### src/rtl/adder_seq.sv
// Byte-serial adder/subtractor: one 8-bit adder reused once per byte of the operands.
// Latency: oValid rises NBYTES cycles after the accepting edge.
// Backpressure: accepts only in IDLE; result held in DONE until iReady.
module adder_seq #(
    parameter int NBYTES = 4
) (
    input  logic                iClk,
    input  logic                iRst,
    input  logic                iValid,
    output logic                oReady,
    input  logic [8*NBYTES-1:0] iData_a,
    input  logic [8*NBYTES-1:0] iData_b,
    input  logic                iC,
    input  logic                iSub,
    output logic                oValid,
    input  logic                iReady,
    output logic [8*NBYTES-1:0] oData,
    output logic                oData_c,
    output logic                oOvf
);
    localparam int W  = 8 * NBYTES;
    localparam int KW = $clog2(NBYTES + 1);
    localparam logic [KW-1:0] K_LAST = KW'(NBYTES - 1);

    localparam logic [1:0] S_IDLE = 2'd0;
    localparam logic [1:0] S_RUN  = 2'd1;
    localparam logic [1:0] S_DONE = 2'd2;

    logic [1:0]    r_state;
    logic [W-1:0]  r_a;
    logic [W-1:0]  r_b;      // already inverted for subtract
    logic          r_carry;
    logic [KW-1:0] r_k;
    logic [W-1:0]  r_data;
    logic          r_c;
    logic          r_ovf;

    logic [7:0]    w_a_byte;
    logic [7:0]    w_b_byte;
    logic [8:0]    w_sum;
    logic          w_last;
    logic          w_accept;

    // Reset holds the block in IDLE, so ready is advertised but nothing is taken.
    assign oReady   = iRst | (r_state == S_IDLE);
    assign oValid   = (r_state == S_DONE);
    assign w_accept = iValid & (r_state == S_IDLE) & ~iRst;
    assign w_last   = (r_k == K_LAST);

    // Select byte k of each latched operand for the shared adder.
    always_comb begin
        w_a_byte = '0;
        w_b_byte = '0;
        for (int i = 0; i < NBYTES; i++) begin
            if (r_k == KW'(i)) begin
                w_a_byte = r_a[i*8 +: 8];
                w_b_byte = r_b[i*8 +: 8];
            end
        end
    end

    // The only adder in the block: 8 bits plus carry-in.
    assign w_sum = {1'b0, w_a_byte} + {1'b0, w_b_byte} + {8'd0, r_carry};

    // Control FSM and byte-serial datapath state.
    always_ff @(posedge iClk) begin
        if (iRst) begin
            r_state <= S_IDLE;
            r_a     <= '0;
            r_b     <= '0;
            r_carry <= 1'b0;
            r_k     <= '0;
            r_data  <= '0;
            r_c     <= 1'b0;
            r_ovf   <= 1'b0;
        end else begin
            case (r_state)
                S_IDLE: begin
                    if (w_accept) begin
                        r_a     <= iData_a;
                        r_b     <= iSub ? ~iData_b : iData_b;
                        r_carry <= iSub ? 1'b1 : iC;
                        r_k     <= '0;
                        r_state <= S_RUN;
                    end
                end
                S_RUN: begin
                    for (int i = 0; i < NBYTES; i++) begin
                        if (r_k == KW'(i)) begin
                            r_data[i*8 +: 8] <= w_sum[7:0];
                        end
                    end
                    r_carry <= w_sum[8];
                    if (w_last) begin
                        // Top byte: its sum bit 7 is the result MSB.
                        r_c     <= w_sum[8];
                        r_ovf   <= (r_a[W-1] == r_b[W-1]) & (w_sum[7] != r_a[W-1]);
                        r_k     <= '0;
                        r_state <= S_DONE;
                    end else begin
                        r_k <= r_k + 1'b1;
                    end
                end
                S_DONE: begin
                    if (iReady) begin
                        r_state <= S_IDLE;
                    end
                end
                default: r_state <= S_IDLE;
            endcase
        end
    end

    assign oData   = r_data;
    assign oData_c = r_c;
    assign oOvf    = r_ovf;
endmodule

### config.mk
export PLATFORM = asap7
export DESIGN_NAME = adder_seq
export DESIGN_NICKNAME = d
export VERILOG_FILES = /design/src/rtl/adder_seq.sv
export SDC_FILE = /design/constraint.sdc
export NUM_CORES = 1
export LEC_CHECK = 0
export ABC_AREA = 1
export ABC_CLOCK_PERIOD_IN_PS = 300
export BUFFER_PORTS_ARGS = -buffer_cell BUFx4_ASAP7_75t_R
export CELL_PAD_IN_SITES_DETAIL_PLACEMENT = 1
export CELL_PAD_IN_SITES_GLOBAL_PLACEMENT = 2
export CORE_ASPECT_RATIO = 0.75
export CORE_MARGIN = 1
export CORE_UTILIZATION = 33
export CORNER = BC
export CTS_CLUSTER_SIZE = 20
export DETAILED_ROUTE_END_ITERATION = 10
export HOLD_SLACK_MARGIN = 5.0
export PLACE_DENSITY = 0.85
export SYNTH_ARGS = -nofsm -noshare
export SYNTH_HDL_FRONTEND = slang
export SYNTH_SLANG_ARGS = --single-unit
export TNS_END_PERCENT = 30
### constraint.sdc
# times in ps, capacitances in fF
create_clock -name iClk -period 300 [get_ports iClk]
set_clock_uncertainty 10 [all_clocks]
set_input_delay 15 -clock iClk [delete_from_list [all_inputs] [get_ports iClk]]
set_output_delay 15 -clock iClk [all_outputs]
set_load 5 [all_outputs]
### asap7_excerpts/config.mk
# Some lines of asap7/config.mk
# The design's config.mk overrides what is set with ?=.
export DONT_USE_CELLS          = *x1p*_ASAP7* *xp*_ASAP7*
export DONT_USE_CELLS          += SDF* ICG*
export IO_PLACER_H             ?= M4
export IO_PLACER_V             ?= M5
export MIN_ROUTING_LAYER       ?= M2
export MIN_CLK_ROUTING_LAYER   ?= M4
export MAX_ROUTING_LAYER       ?= M7
### asap7_excerpts/tech.lef
# Some lines of asap7/lef/asap7_tech_1x_201209.lef
LAYER M2
  TYPE ROUTING ;
  DIRECTION HORIZONTAL ;
  WIDTH 0.018 ;
  PITCH 0.045 0.036 ;
END M2
LAYER M3
  TYPE ROUTING ;
  DIRECTION VERTICAL ;
  PITCH 0.036 ;
  WIDTH 0.018 ;
END M3
LAYER M4
  TYPE ROUTING ;
  DIRECTION HORIZONTAL ;
  PITCH 0.048 ;
  WIDTH 0.024 ;
END M4
LAYER M5
  TYPE ROUTING ;
  DIRECTION VERTICAL ;
  PITCH 0.048 ;
  WIDTH 0.024 ;
END M5
LAYER M6
  TYPE ROUTING ;
  DIRECTION HORIZONTAL ;
  PITCH 0.064 ;
  WIDTH 0.032 ;
END M6
LAYER M7
  TYPE ROUTING ;
  DIRECTION VERTICAL ;
  PITCH 0.064 ;
  WIDTH 0.032 ;
  TYPE ROUTING ;
  DIRECTION VERTICAL ;
END M7
# Some lines of asap7/lef/asap7sc7p5t_28_R_1x_220121a.lef
SITE asap7sc7p5t
  CLASS CORE ;
  SIZE 0.054 BY 0.270 ;
END asap7sc7p5t
### asap7_excerpts/setRC.tcl
# Some lines of asap7/setRC.tcl
# Resistance in kohm and capacitance in fF, per um of wire. Final timing uses extracted values instead.
set_layer_rc -layer M2 -resistance 4.62311E-02 -capacitance 1.84542E-01
set_layer_rc -layer M3 -resistance 3.63251E-02 -capacitance 1.53955E-01
set_layer_rc -layer M4 -resistance 2.03083E-02 -capacitance 1.89434E-01
set_layer_rc -layer M5 -resistance 1.93005E-02 -capacitance 1.71593E-01
set_layer_rc -layer M6 -resistance 1.18619E-02 -capacitance 1.76146E-01
set_layer_rc -layer M7 -resistance 1.25311E-02 -capacitance 1.47030E-01
set_wire_rc -signal -resistance 3.23151E-02 -capacitance 1.73323E-01
set_wire_rc -clock -resistance 5.13971E-02 -capacitance 1.44549E-01
### asap7_excerpts/cells.lib
/* Excerpt of the cell library that the flow read, with its values unchanged. Cells: for some kinds
   of gate, the type with the most total area after synthesis of run 1. It also covers part of the
   worst setup path after layout of run 1. Delay tables are given for some arcs of that path, cut to
   the rows and columns near its slews and loads. Of an arc's conditions, only those that set its
   delay on the path are kept. All files have the units and conditions of the first. Everything else
   is left out. */
/* asap7/lib/NLDM/asap7sc7p5t_AO_RVT_FF_nldm_211120.lib.gz */
library (asap7sc7p5t_AO_RVT_FF_nldm_211120) {
  delay_model : table_lookup;
  capacitive_load_unit (1,ff);
  leakage_power_unit : "1pW";
  time_unit : "1ps";
  voltage_unit : "1V";
  nom_temperature : 0;
  nom_voltage : 0.77;
  operating_conditions (PVT_0P77V_0C) {
    process : 1;
    temperature : 0;
    voltage : 0.77;
  }
  cell (AO32x1_ASAP7_75t_R) {
    area : 0.11664;
    leakage_power () {
      value : 81.0493;
    }
    pin (Y) {
      direction : output;
      function : "(A1 * A2 * A3) + (B1 * B2)";
    }
    pin (A1) {
      direction : input;
      capacitance : 0.555933;
    }
    pin (A2) {
      direction : input;
      capacitance : 0.469737;
    }
    pin (A3) {
      direction : input;
      capacitance : 0.517448;
    }
    pin (B1) {
      direction : input;
      capacitance : 0.485909;
    }
    pin (B2) {
      direction : input;
      capacitance : 0.443089;
    }
  }
}
/* asap7/lib/NLDM/asap7sc7p5t_INVBUF_RVT_FF_nldm_220122.lib.gz */
library (asap7sc7p5t_INVBUF_RVT_FF_nldm_211120) {
  lu_table_template (delay_template_7x7_x1) {
    variable_1 : input_net_transition;
    variable_2 : total_output_net_capacitance;
  }
  cell (INVx1_ASAP7_75t_R) {
    area : 0.04374;
    pin (Y) {
      direction : output;
      function : "!A";
      timing () {
        related_pin : "A";
        timing_sense : negative_unate;
        timing_type : combinational;
        cell_rise (delay_template_7x7_x1) {
          index_1 ("10, 20, 40, 80");
          index_2 ("1.44, 2.88");
          values ( \
            "8.77241, 12.5882", \
            "11.5546, 16.0743", \
            "15.3862, 21.4407", \
            "20.7902, 28.861" \
          );
        }
      }
    }
    pin (A) {
      direction : input;
      capacitance : 0.683716;
    }
  }
}
/* asap7/lib/NLDM/asap7sc7p5t_OA_RVT_FF_nldm_211120.lib.gz */
library (asap7sc7p5t_OA_RVT_FF_nldm_211120) {
  lu_table_template (delay_template_7x7_x1) {
    variable_1 : input_net_transition;
    variable_2 : total_output_net_capacitance;
  }
  cell (OA211x2_ASAP7_75t_R) {
    area : 0.11664;
    pin (Y) {
      direction : output;
      function : "(A1 * B * C) + (A2 * B * C)";
      timing () {
        related_pin : "B";
        timing_sense : positive_unate;
        timing_type : combinational;
        when : "(A1 * A2 * C)";
        cell_fall (delay_template_7x7_x1) {
          index_1 ("5, 10, 20");
          index_2 ("1.44, 2.88");
          values ( \
            "25.5709, 28.4498", \
            "27.1545, 30.0301", \
            "30.2822, 33.1619" \
          );
        }
      }
    }
    pin (A1) {
      direction : input;
      capacitance : 0.541166;
    }
    pin (A2) {
      direction : input;
      capacitance : 0.570419;
    }
    pin (B) {
      direction : input;
      capacitance : 0.437017;
    }
    pin (C) {
      direction : input;
      capacitance : 0.447261;
    }
  }
}
/* asap7/lib/NLDM/asap7sc7p5t_SIMPLE_RVT_FF_nldm_211120.lib.gz */
library (asap7sc7p5t_SIMPLE_RVT_FF_nldm_250407) {
  lu_table_template (delay_template_7x7) {
    variable_1 : input_net_transition;
    variable_2 : total_output_net_capacitance;
  }
  cell (FAx1_ASAP7_75t_R) {
    area : 0.20412;
    pin (CON) {
      direction : output;
      function : "(!A * !B) + (!A * !CI) + (!B * !CI)";
      timing () {
        related_pin : "CI";
        timing_sense : negative_unate;
        timing_type : combinational;
        when : "(A * !B)";
        cell_fall (delay_template_7x7) {
          index_1 ("20, 40, 80, 160");
          index_2 ("1.44, 2.88, 5.76");
          values ( \
            "18.5059, 24.4997, 36.3204", \
            "23.4233, 30.4684, 42.4802", \
            "29.6151, 38.8998, 53.9053", \
            "37.2975, 49.3791, 69.267" \
          );
        }
      }
    }
    pin (SN) {
      direction : output;
      function : "(A * B * !CI) + (A * !B * CI) + (!A * B * CI) + (!A * !B * !CI)";
    }
    pin (A) {
      direction : input;
      capacitance : 2.04328;
    }
    pin (B) {
      direction : input;
      capacitance : 2.24198;
    }
    pin (CI) {
      direction : input;
      capacitance : 1.65129;
    }
  }
  cell (NAND3x1_ASAP7_75t_R) {
    area : 0.16038;
    pin (Y) {
      direction : output;
      function : "(!A) + (!B) + (!C)";
      timing () {
        related_pin : "A";
        timing_sense : negative_unate;
        timing_type : combinational;
        cell_fall (delay_template_7x7) {
          index_1 ("20, 40");
          index_2 ("2.88, 5.76");
          values ( \
            "13.7999, 19.8334", \
            "17.1297, 24.8583" \
          );
        }
      }
    }
    pin (A) {
      direction : input;
      capacitance : 1.42068;
    }
    pin (B) {
      direction : input;
      capacitance : 1.38196;
    }
    pin (C) {
      direction : input;
      capacitance : 1.33341;
    }
  }
  cell (XOR2x2_ASAP7_75t_R) {
    area : 0.16038;
    cell_leakage_power : 157.72;
    leakage_power () {
      value : 157.72;
    }
    pin (Y) {
      direction : output;
      function : "(A * !B) + (!A * B)";
      timing () {
        related_pin : "B";
        timing_sense : non_unate;
        timing_type : combinational;
        cell_fall (delay_template_7x7) {
          index_1 ("10, 20");
          index_2 ("1.44, 2.88, 5.76");
          values ( \
            "19.9638, 22.5394, 26.7768", \
            "22.293, 24.8665, 29.104" \
          );
        }
      }
    }
    pin (A) {
      direction : input;
      capacitance : 0.995826;
    }
    pin (B) {
      direction : input;
      capacitance : 1.08174;
    }
  }
}
/* asap7/lib/NLDM/asap7sc7p5t_SEQ_RVT_FF_nldm_220123.lib */
library (asap7sc7p5t_SEQ_RVT_FF_nldm_220123) {
  cell (DFFHQNx1_ASAP7_75t_R) {
    area : 0.2916;
    leakage_power () {
      value : 150.698;
    }
    pin (QN) {
      direction : output;
      function : "IQN";
    }
    pin (CLK) {
      direction : input;
      capacitance : 0.52201;
    }
    pin (D) {
      direction : input;
      capacitance : 0.62135;
    }
    ff (IQN,IQNN) {
      clocked_on : "CLK";
      next_state : "!D";
    }
  }
}
Word-level counts from Yosys, hierarchy flattened
Index checks and enable logic that the tools add are counted.
{"block": "totals", "ff_bits": 104, "in_bits": 70, "output_inout_bits": 36, "elab_cells": 59}
{"block": "classes", "add_sub_neg": 3, "n_eq_ne": 10, "n_mux": 19, "bitwise": 6, "reduce_logical": 10}
{"operator": "two-way mux 8 bit", "count": 8}
{"operator": "two-way mux 32 bit", "count": 1}
{"operator": "inverter 32 bit", "count": 1}
{"operator": "AND reduction 2 bit", "count": 6}
{"operator": "adder 8 x 8 -> 9 bit", "count": 1}
{"operator": "adder 9 x 1 -> 9 bit", "count": 1}
{"operator": "equality test 3 x 2 -> 1 bit, second input constant", "count": 2}
{"operator": "two-way mux 2 bit", "count": 3}
{"operator": "two-way mux 3 bit", "count": 2}
{"operator": "case mux 2 bit (3 select lines)", "count": 1}
{"operator": "case mux 3 bit (2 select lines)", "count": 1}
{"operator": "!= test 2 bit, second input constant", "count": 2}
{"operator": "adder 3 x 1 -> 3 bit, second input constant", "count": 1}
{"operator": "AND 1 bit", "count": 3}
{"operator": "equality test 3 x 1 -> 1 bit, second input constant", "count": 1}
{"operator": "zero test 3 bit", "count": 1}
{"operator": "AND reduction 3 bit", "count": 1}
{"operator": "equality test 2 x 1 -> 1 bit, second input constant", "count": 1}
{"operator": "equality test 2 bit, second input constant", "count": 1}
{"operator": "zero test 2 bit", "count": 1}
{"operator": "two-way mux 1 bit", "count": 2}
{"operator": "!= test 2 x 1 -> 1 bit, second input constant", "count": 1}
{"operator": "case mux 1 bit (2 select lines)", "count": 1}
{"operator": "nonzero test 2 bit", "count": 1}
{"operator": "4 further kinds", "count": 4}

Longest topological paths before layout
Gate-level depths: netlist of run 1.
{"block": "depth", "depth_word": 9, "mapped_depth": 16, "mapped_depth_nobuf": 14}

Worst setup path before layout of run 1
OpenSTA, ideal clock, no wires.
{"block": "synth_path", "kind": "reg-to-reg", "from": "reg r_k[2]", "to": "reg r_data[22], in the netlist oData[22]", "setup_time_ps": 12.2, "arrival_time_ps": 315.6, "required_ps": 277.8, "setup_slack_ps": -37.8, "path_stages_with_launch": 15, "n_path_buf": 2, "synth_period_minus_slack_ps": 337.8, "cell_sequence": "DFFHQNx1 BUFx12f NAND2x2 NOR2x2 BUFx6f NAND2x1 OA21x2 OA211x2 FAx1 FAx1 NOR2x1 OAI21x1 OAI21x1 XOR2x2 AOI21x1"}
{"block": "synth_via", "elab_chain_cells": 7, "elab_cells_between_ends": 15, "cone_classes": "add/sub: 2; eq/ne: 3; mux: 8; reduce/logical: 2"}
{"element": "start: declaration", "line": "33", "text": "logic [KW-1:0] r_k;"}
{"element": "start signal: assignment", "line": "101", "text": "r_k <= r_k + 1'b1;"}
{"element": "zero test 3 bit", "line": "55", "text": "if (r_k == KW'(i)) begin"}
{"element": "two-way mux 8 bit (4 in series)", "line": "55"}
{"element": "adder 8 x 8 -> 9 bit", "line": "63", "text": "assign w_sum = {1'b0, w_a_byte} + {1'b0, w_b_byte} + {8'd0, r_carry};"}
{"element": "adder 9 x 1 -> 9 bit", "line": "63"}
{"element": "end signal: indexed assignment", "line": "90", "text": "r_data[i*8 +: 8] <= w_sum[7:0];"}
{"element": "end: declaration", "line": "34", "text": "logic [W-1:0] r_data;"}
Parallel ways exist; a longest one is shown, timed or not.
A chain may end at the register's enable or synchronous reset.

Worst setup path in the final report of run 1
{"block": "layout_path", "from": "reg r_k[1]", "to": "reg r_data[22], in the netlist oData[22]"}
Same word-level chain as after synthesis.

Cells and area after synthesis of run 1, for the excerpt's cell types
{"cell": "DFFHQNx1", "count": 104, "total_area_um2": 30.326}
{"cell": "AO32x1", "count": 57, "total_area_um2": 6.648}
{"cell": "XOR2x2", "count": 40, "total_area_um2": 6.415}
{"cell": "INVx1", "count": 122, "total_area_um2": 5.336}
{"cell": "NAND3x1", "count": 14, "total_area_um2": 2.245}
{"cell": "FAx1", "count": 2, "total_area_um2": 0.408}
{"cell": "OA211x2", "count": 2, "total_area_um2": 0.233}
{"cell": "other types (25)", "count": 304, "total_area_um2": 31.245}
{"cell": "all cells", "count": 645, "total_area_um2": 82.858}

Slew, load and delay along the final worst setup path of run 1
With extracted wires. A load is pins plus wire; the timer also models wire resistance, so a delay can differ from the table's value at that load.
{"block": "layout_launch", "kind": "reg-to-reg", "launch_clk_at_ps": 49.6}
{"cell": "DFFHQNx2", "pins": "CLK -> QN", "edge_in_out": "rise -> fall", "wire_delay_in_ps": 0.0, "input_transition_ps": 22.6, "fanout": 4, "load_fF": 5.13, "cell_delay_ps": 53.7, "t_out_ps": 103.3}
{"cell": "INVx1", "pins": "A -> Y", "edge_in_out": "fall -> rise", "wire_delay_in_ps": 0.2, "input_transition_ps": 27.9, "fanout": 2, "load_fF": 2.75, "cell_delay_ps": 17.6, "t_out_ps": 121.1}
{"cell": "NAND3x1", "pins": "A -> Y", "edge_in_out": "rise -> fall", "wire_delay_in_ps": 0.4, "input_transition_ps": 23.1, "fanout": 4, "load_fF": 3.94, "cell_delay_ps": 16.5, "t_out_ps": 138.0}
{"cell": "OA21x2", "pins": "A2 -> Y", "edge_in_out": "fall -> fall", "wire_delay_in_ps": 0.3, "input_transition_ps": 25.2, "fanout": 1, "load_fF": 0.50, "cell_delay_ps": 20.9, "t_out_ps": 159.2}
{"cell": "OA211x2", "pins": "B -> Y", "edge_in_out": "fall -> fall", "wire_delay_in_ps": 0.0, "input_transition_ps": 6.1, "fanout": 1, "load_fF": 1.96, "cell_delay_ps": 26.9, "t_out_ps": 186.1}
{"cell": "FAx1", "pins": "CI -> CON", "edge_in_out": "fall -> rise", "wire_delay_in_ps": 0.2, "input_transition_ps": 12.7, "fanout": 2, "load_fF": 3.02, "cell_delay_ps": 27.9, "t_out_ps": 214.3}
{"cell": "FAx1", "pins": "CI -> CON", "edge_in_out": "rise -> fall", "wire_delay_in_ps": 0.1, "input_transition_ps": 50.5, "fanout": 2, "load_fF": 1.94, "cell_delay_ps": 27.7, "t_out_ps": 242.1}
{"cell": "NOR2x1", "pins": "B -> Y", "edge_in_out": "fall -> rise", "wire_delay_in_ps": 0.1, "input_transition_ps": 35.9, "fanout": 1, "load_fF": 1.18, "cell_delay_ps": 13.1, "t_out_ps": 255.3}
{"cell": "OAI21x1", "pins": "A2 -> Y", "edge_in_out": "rise -> fall", "wire_delay_in_ps": 0.1, "input_transition_ps": 16.8, "fanout": 3, "load_fF": 3.50, "cell_delay_ps": 14.0, "t_out_ps": 269.4}
{"cell": "OAI21x1", "pins": "A2 -> Y", "edge_in_out": "fall -> rise", "wire_delay_in_ps": 0.3, "input_transition_ps": 21.0, "fanout": 1, "load_fF": 1.23, "cell_delay_ps": 12.3, "t_out_ps": 281.9}
{"cell": "XOR2x2", "pins": "B -> Y", "edge_in_out": "rise -> fall", "wire_delay_in_ps": 0.1, "input_transition_ps": 14.9, "fanout": 4, "load_fF": 4.88, "cell_delay_ps": 26.4, "t_out_ps": 308.4}
{"cell": "AOI21x1", "pins": "A2 -> Y", "edge_in_out": "fall -> rise", "wire_delay_in_ps": 0.6, "input_transition_ps": 18.0, "fanout": 1, "load_fF": 0.89, "cell_delay_ps": 10.7, "t_out_ps": 319.7}
{"block": "layout_path_end", "arrival_time_ps": 319.8, "required_ps": 327.9, "setup_slack_ps": 8.2}

==> results of run 1 <==
[cell families (layout without fill, tap and decap cells)]
group / Yosys count / after routing / share of synthesized area
AO/OA/AOI/OAI: 186 / 186 / 0.250
flip-flops: 104 / 104 / 0.366
AND/OR/NAND/NOR: 145 / 145 / 0.186
XOR/XNOR: 46 / 46 / 0.0892
buffers and inverters: 161 / 439 / 0.103
adder cells (fa/ha/maj): 3 / 3 / 0.00651
[cell type report]
cell class / instances / area (sq um) / share of cell area
flip-flops and latches: 104 / 30.3 / 0.275
clock inverters: 3 / 0.292 / 0.00265
inverters: 125 / 5.54 / 0.0503
repair buffers: 298 / 25.6 / 0.233
multi-input cells: 380 / 44.1 / 0.401
clock buffers: 13 / 1.34 / 0.0122
well taps: 100 / 2.92 / 0.0265
[synthesized netlist by cell type, drive strengths merged]
library cell / instances
BUF: 36
OA211: 2
NAND2: 56
OA21: 38
AO32: 57
AOI221: 1
OAI22: 3
OR2: 2
XOR2: 41
AND3: 3
XNOR2: 5
NOR2: 54
FA: 2
MAJ: 1
NAND3: 15
OAI21: 13
AO21: 30
AND2: 9
INV: 125
DFFHQN: 104
AOI22: 9
NOR3: 6
AOI21: 33
[cell usage in the layout (no fill, tap or decap), types with 2 or more instances in the layout]
master	instances
AND2x2	9
INVx3	2
BUFx4f	7
NOR3x1	6
OAI22x1	3
INVx2	3
OR2x2	2
XOR2x2	40
NOR2x1	45
AOI21x1	33
BUFx2	159
AO32x1	57
BUFx3	27
BUFx6f	4
FAx1	2
NAND3x1	14
AOI22x1	9
NAND2x2	11
BUFx4	114
DFFHQNx1	103
AO21x1	30
NAND2x1	45
INVx1	121
OA211x2	2
OA21x2	38
OAI21x1	13
XNOR2x2	5
AND3x1	3
NOR2x2	9
[stage by stage]
stage          hold WS, ps  instance area (sq um)
5_1_grt               5.67                    110
3_3_place_gp          27.3                   95.5
4_1_cts               5.62                    109
2_1_floorplan         10.2                   82.8
6_report              7.47                    110
3_5_place_dp          27.5                   95.5
[per-layer routing]
layer,track usage,vias to the layer above
M1,-,2657
M2,0.206,3575
M3,0.157,319
M4,0.0252,47
M5,0.0184,0
M6,0,0
M7,0,-
[worst min path at each step]
stage / start / endpoint / slack (ps) / cells after the start
finish: iData_a[1] / r_a[1] / 7 / 5
global route: iData_a[29] / r_a[29] / 6 / 5
CTS: iData_a[24] / r_a[24] / 6 / 5
detailed placement: iData_a[16] / r_a[16] / 27 / 2
global placement: iData_a[22] / r_a[22] / 27 / 2
floorplan: iData_a[24] / r_a[24] / 10 / 1
[state kept, by name (all words and copies together), names as in the netlist]
register,flops
oData,32
oData_c,1
oOvf,1
r_a,32
r_b,32
r_carry,1
r_k,3
r_state,2
[critical path: stages, from the launching register on]
cell and delay (ps):
DFFHQNx2 54, INVx1 18, NAND3x1 17, OA21x2 21, OA211x2 27, FAx1 28, FAx1 28, NOR2x1 13
OAI21x1 14, OAI21x1 12, XOR2x2 26, AOI21x1 11
[power by group]
| group | total [W] | leakage [nW] | internal, W | switching (W) |
|---|---|---|---|---|
| logic | 0.000446 | 54.1 | 0.000218 | 0.000228 |
| clock network | 0.000290 | 1.22 | 0.000108 | 0.000182 |
| registers | 0.000600 | 17.0 | 0.000577 | 0.0000233 |
| total | 0.00134 | 72.3 | 0.000902 | 0.000434 |
[timing repair]
action	4_1_cts	5_1_grt
setup buffers	0	14
setup endpoints to repair	0	14
resized for setup	0	9
endpoints found under the hold margin	91	0
hold buffers	158	0
==> results.ini, run 1 <==
[min_path]
hold_path.class = input pin to register

[clock_network]
clockBufferDepth = 2
ctsHtreeMaxLevel = 3
cts_buffers = 9
path_clk_slew_ps = 24
insertion_delay_ps = 51
cts_tree = done
root_buffer = BUFx4
cts.sinks = 104

[route]
wl_per_cell_microns = 2.11
vias = 6598
wl_m2_microns = 945
wirelength_microns = 2160
m3_length_microns = 976
route.detailed.drc = 0
first_pass_iters = 5
ant_nets = 0
drt_iter0_drc = 164
wl_m4_microns = 183
routed_via_density = 6.45
top_layer = M5

[die]
num_rows = 50
io_pins = 106
start_util = 0.336
die_y_microns = 15.7
core-area_sq_um = 246
fp.dieArea_sq_um = 319
die_w_microns = 20.3

[power]
power.density_nw_per_um2 = 12100
p_leak_nw = 72.3
peakVddDrop_uv = 3230
total_power_w = 0.00134

[yosys]
syn-cell-area_sq_um = 82.9
yosysWarnings = 1
netlist_instances = 645
synth_top_cell_by_area = DFFHQNx1
seq_area_frac_synth = 0.366
syn_area_per_cell_sq_um = 0.128
synth.distinct_cells = 32
synthesis.nets = 717
synth_area_leaders = DFFHQNx1, AO32x1, XOR2x2
synth_seq_cells = 104
netlist.area_leader.share = 0.366

[timing]
slew_violations = 0
tightest_slew_ps = 139
setup_slack_ps = 8.17
fmax_ghz = 3.43
hold_viol_final = 0
period_share = 0.973
setup_tns_ps = 0
rsz0062_at_grt = yes
post-route-min-period_ps = 292
max-slew-margin-rel = 0.566
finalSetupViolCount = 0

[layout]
syn_to_final_growth_pct = 33.0
drive_gt1_frac = 0.473
antennaDiodeCount = 0
fin_cells = 1023
final_util = 0.447
fin_nets = 990
nFillCells = 1658

[placement]
dp_slack_ps = 0.120
place_congestion = 0.562
dp_cells = 835
dp_hpwl_microns = 1490
port_buffers = 105

[critical_path]
cp_max_fo = 4
ff2ff_setup_slack_ps = 8
worstPathArrival_ps = 320
worst_setup_path_end_kind = register
critPathKind = register to register
cp-endpoint = oData[22]
cp-start-kind = register
reg2reg_from = r_k[1]
r2r_cells = 11
timing.rr.end = oData[22]
crit_start = r_k[1]
required_ps = 328

[global_route]
grt_pass1_vias = 6415
gr-total-overflow = 0
grt_pass1_wl_microns = 3370
globalRouteTotalUtil = 0.0835
grt_max_degree = 58

[run]
max_cap_viol_count = 0

[run_status]
outcome = finished, final reports clean

Note: power is estimated with default switching activity, not from simulation.
==> inputs of run 2 (changes only) <==
--- a/config.mk
+++ b/config.mk
@@ -18,6 +18,7 @@
 export DETAILED_ROUTE_END_ITERATION = 10
 export HOLD_SLACK_MARGIN = 5.0
 export PLACE_DENSITY = 0.85
+export SETUP_SLACK_MARGIN = 10.0
 export SYNTH_ARGS = -nofsm -noshare
 export SYNTH_HDL_FRONTEND = slang
 export SYNTH_SLANG_ARGS = --single-unit
==> run 2 against run 1 <==
  * Sequential power is essentially flat
  * Global-route usage grew 0.060 points
  * Non-clock buffer count is 7 higher
  * Critical path depth grew 1
  * Setup slack improved by 1.1 ps
  * Hold slack gained 0.069 ps
  * Utilization grew 0.27 points
  * Sequential cell count stayed put
  * Die area stayed put
  * Via count rose by 0.91%
  * Maximum frequency increased by 0.38%
  * Critical endpoint unchanged
  * Largest cell class unchanged
  * Highest routed layer unchanged
==> results.ini, run 2 (synthesis results as in run 1) <==
[run_status]
outcome = finished, final reports clean

[critical_path]
required_ps = 328  ; about the same
ff2ff_setup_slack_ps = 9  ; about the same
slowest_stage = DFFHQNx1
cp-start-kind = register
path_cells = BUFx6f, INVx3, NOR2x2, AO32x1, AOI221x1, FAx1, FAx1, NOR2x1, OAI21x1, OAI21x1, XOR2x2, AOI21x1
worst_setup_path_end_kind = register
cp_max_fo = 9  ; +5
timing.rr.end = oData[22]
reg2reg_from = r_k[0]
worst_path_largest_cell_delay_ps = 40  ; -14 ps
critPathKind = register to register
worstPathArrival_ps = 319  ; about the same
r2r_cells = 12  ; +1

[route]
routed_via_density = 6.46  ; +0.22%
wl_m2_microns = 957  ; +1.3%
ant_nets = 0  ; unchanged
m3_length_microns = 999  ; +2.4%
drt_iter0_drc = 175  ; +6.7%
wl_per_cell_microns = 2.11  ; +0.15%
wl_m4_microns = 166  ; -9.3%
route.detailed.drc = 0  ; unchanged
wirelength_microns = 2180  ; +0.83%
first_pass_iters = 5  ; unchanged
top_layer = M5
vias = 6658  ; +0.91%

[placement]
dp_slack_ps = 0.120  ; unchanged
dp_cells = 835  ; unchanged
place_congestion = 0.562  ; unchanged
dp_hpwl_microns = 1490  ; unchanged
port_buffers = 105  ; unchanged

[min_path]
hold_start = iData_a[7]
hold_path.class = input pin to register
holdPathEnd = r_a[7]
hold_path_depth = 5  ; unchanged

[die]
die_w_microns = 20.3  ; unchanged
core-area_sq_um = 246  ; unchanged
start_util = 0.336  ; unchanged
die_y_microns = 15.7  ; unchanged
num_rows = 50  ; unchanged
fp.dieArea_sq_um = 319  ; unchanged
io_pins = 106  ; unchanged

[power]
p_leak_nw = 73.5  ; +1.7%
total_power_w = 0.00134  ; +0.11%
power.density_nw_per_um2 = 12100  ; -0.48%
peakVddDrop_uv = 3100  ; -3.8%

[timing]
hold_viol_final = 0  ; unchanged
max-slew-margin-rel = 0.550  ; -0.0163
tightest_slew_ps = 144  ; +5.21 ps
setup_tns_ps = 0  ; unchanged
period_share = 0.969  ; -0.00369
finalSetupViolCount = 0  ; unchanged
slew_violations = 0  ; unchanged
fmax_ghz = 3.44  ; +0.38%
setup_slack_ps = 9.28  ; +1.11 ps
post-route-min-period_ps = 291  ; -1.11 ps
rsz0062_at_grt = yes

[clock_network]
cts.sinks = 104  ; unchanged
cts_buffers = 9  ; unchanged
path_clk_slew_ps = 24  ; about the same
insertion_delay_ps = 51  ; about the same
cts_tree = done
ctsHtreeMaxLevel = 3  ; unchanged
root_buffer = BUFx4
clockBufferDepth = 2  ; unchanged

[layout]
fin_nets = 997  ; +0.71%
final_cell_mix = BUFx2, INVx1, BUFx4
nFillCells = 1656  ; -0.12%
antennaDiodeCount = 0  ; unchanged
layout_commonest_cell = BUFx2
final_util = 0.450  ; +0.00266
syn_to_final_growth_pct = 33.8
drive_gt1_frac = 0.476  ; +0.00289
fin_cells = 1030  ; +0.68%

[global_route]
grt_pass1_vias = 6492  ; +1.2%
grt_pass1_wl_microns = 3380  ; +0.33%
grt_max_degree = 58  ; unchanged
gr-total-overflow = 0  ; unchanged
globalRouteTotalUtil = 0.0841  ; +0.000595

[run]
max_cap_viol_count = 0  ; unchanged

-- run 2: power by group --
| group | internal, W | switching, W |
|---|---|---|
| clock | 0.000108 | 0.000181 |
| combinational | 0.000219 | 0.000229 |
| sequential | 0.000577 | 0.0000234 |
-- run 2: what timing repair did --
| item | CTS | global route |
|---|---|---|
| setup endpoints to repair | 9 | 12 |
| hold buffers | 158 | 0 |
| pin swaps | 7 | 11 |
| endpoints found under the hold margin | 91 | 0 |
| setup buffers | 12 | 9 |
| resized for setup | 4 | 6 |
-- run 2: cell type report --
class | instances | area, sq um | area share
clock inverters | 3 | 0.292 | 0.00263
multi-input cells | 380 | 44.1 | 0.398
well taps | 100 | 2.92 | 0.0263
flip-flops and latches | 104 | 30.3 | 0.274
inverters | 125 | 5.53 | 0.0498
repair buffers | 305 | 26.3 | 0.237
clock buffers | 13 | 1.34 | 0.0121
-- run 2: how the worst max path moves through the flow --
stage | start | endpoint | slack [ps] | cells past startpoint
global placement | r_k[1] | oOvf | 2 | 15
finish | r_k[0] | oData[22] | 9 | 12
floorplan | r_k[2] | oData[22] | -33 | 14
global route | r_k[1] | oData[22] | -1 | 12
CTS | r_k[1] | oOvf | 9 | 15
detailed placement | r_k[2] | oOvf | 0.1 | 15
-- run 2: critical path, delay by kind of cell, from the launching register on --
family,cells,cell delay [ps]
AO/OA/AOI/OAI,5,81
adder cells (fa/ha/maj),2,56
flip-flops,1,40
buffers and inverters,2,32
AND/OR/NAND/NOR,2,27
XOR/XNOR,1,26
-- run 2: routing by layer --
metal / GRT usage / up-vias
M4: 0.0247 / 49
M3: 0.161 / 303
M6: 0 / 0
M7: 0 / -
M5: 0.0190 / 0
M2: 0.205 / 3635
M1: - / 2671
-- run 2: per-stage QoR --
stage,instance area [sq um],hold WS [ps]
2_1_floorplan,82.8,10.2
5_1_grt,111,5.84
4_1_cts,110,5.62
3_3_place_gp,95.5,27.3
6_report,111,7.54
3_5_place_dp,95.5,27.5
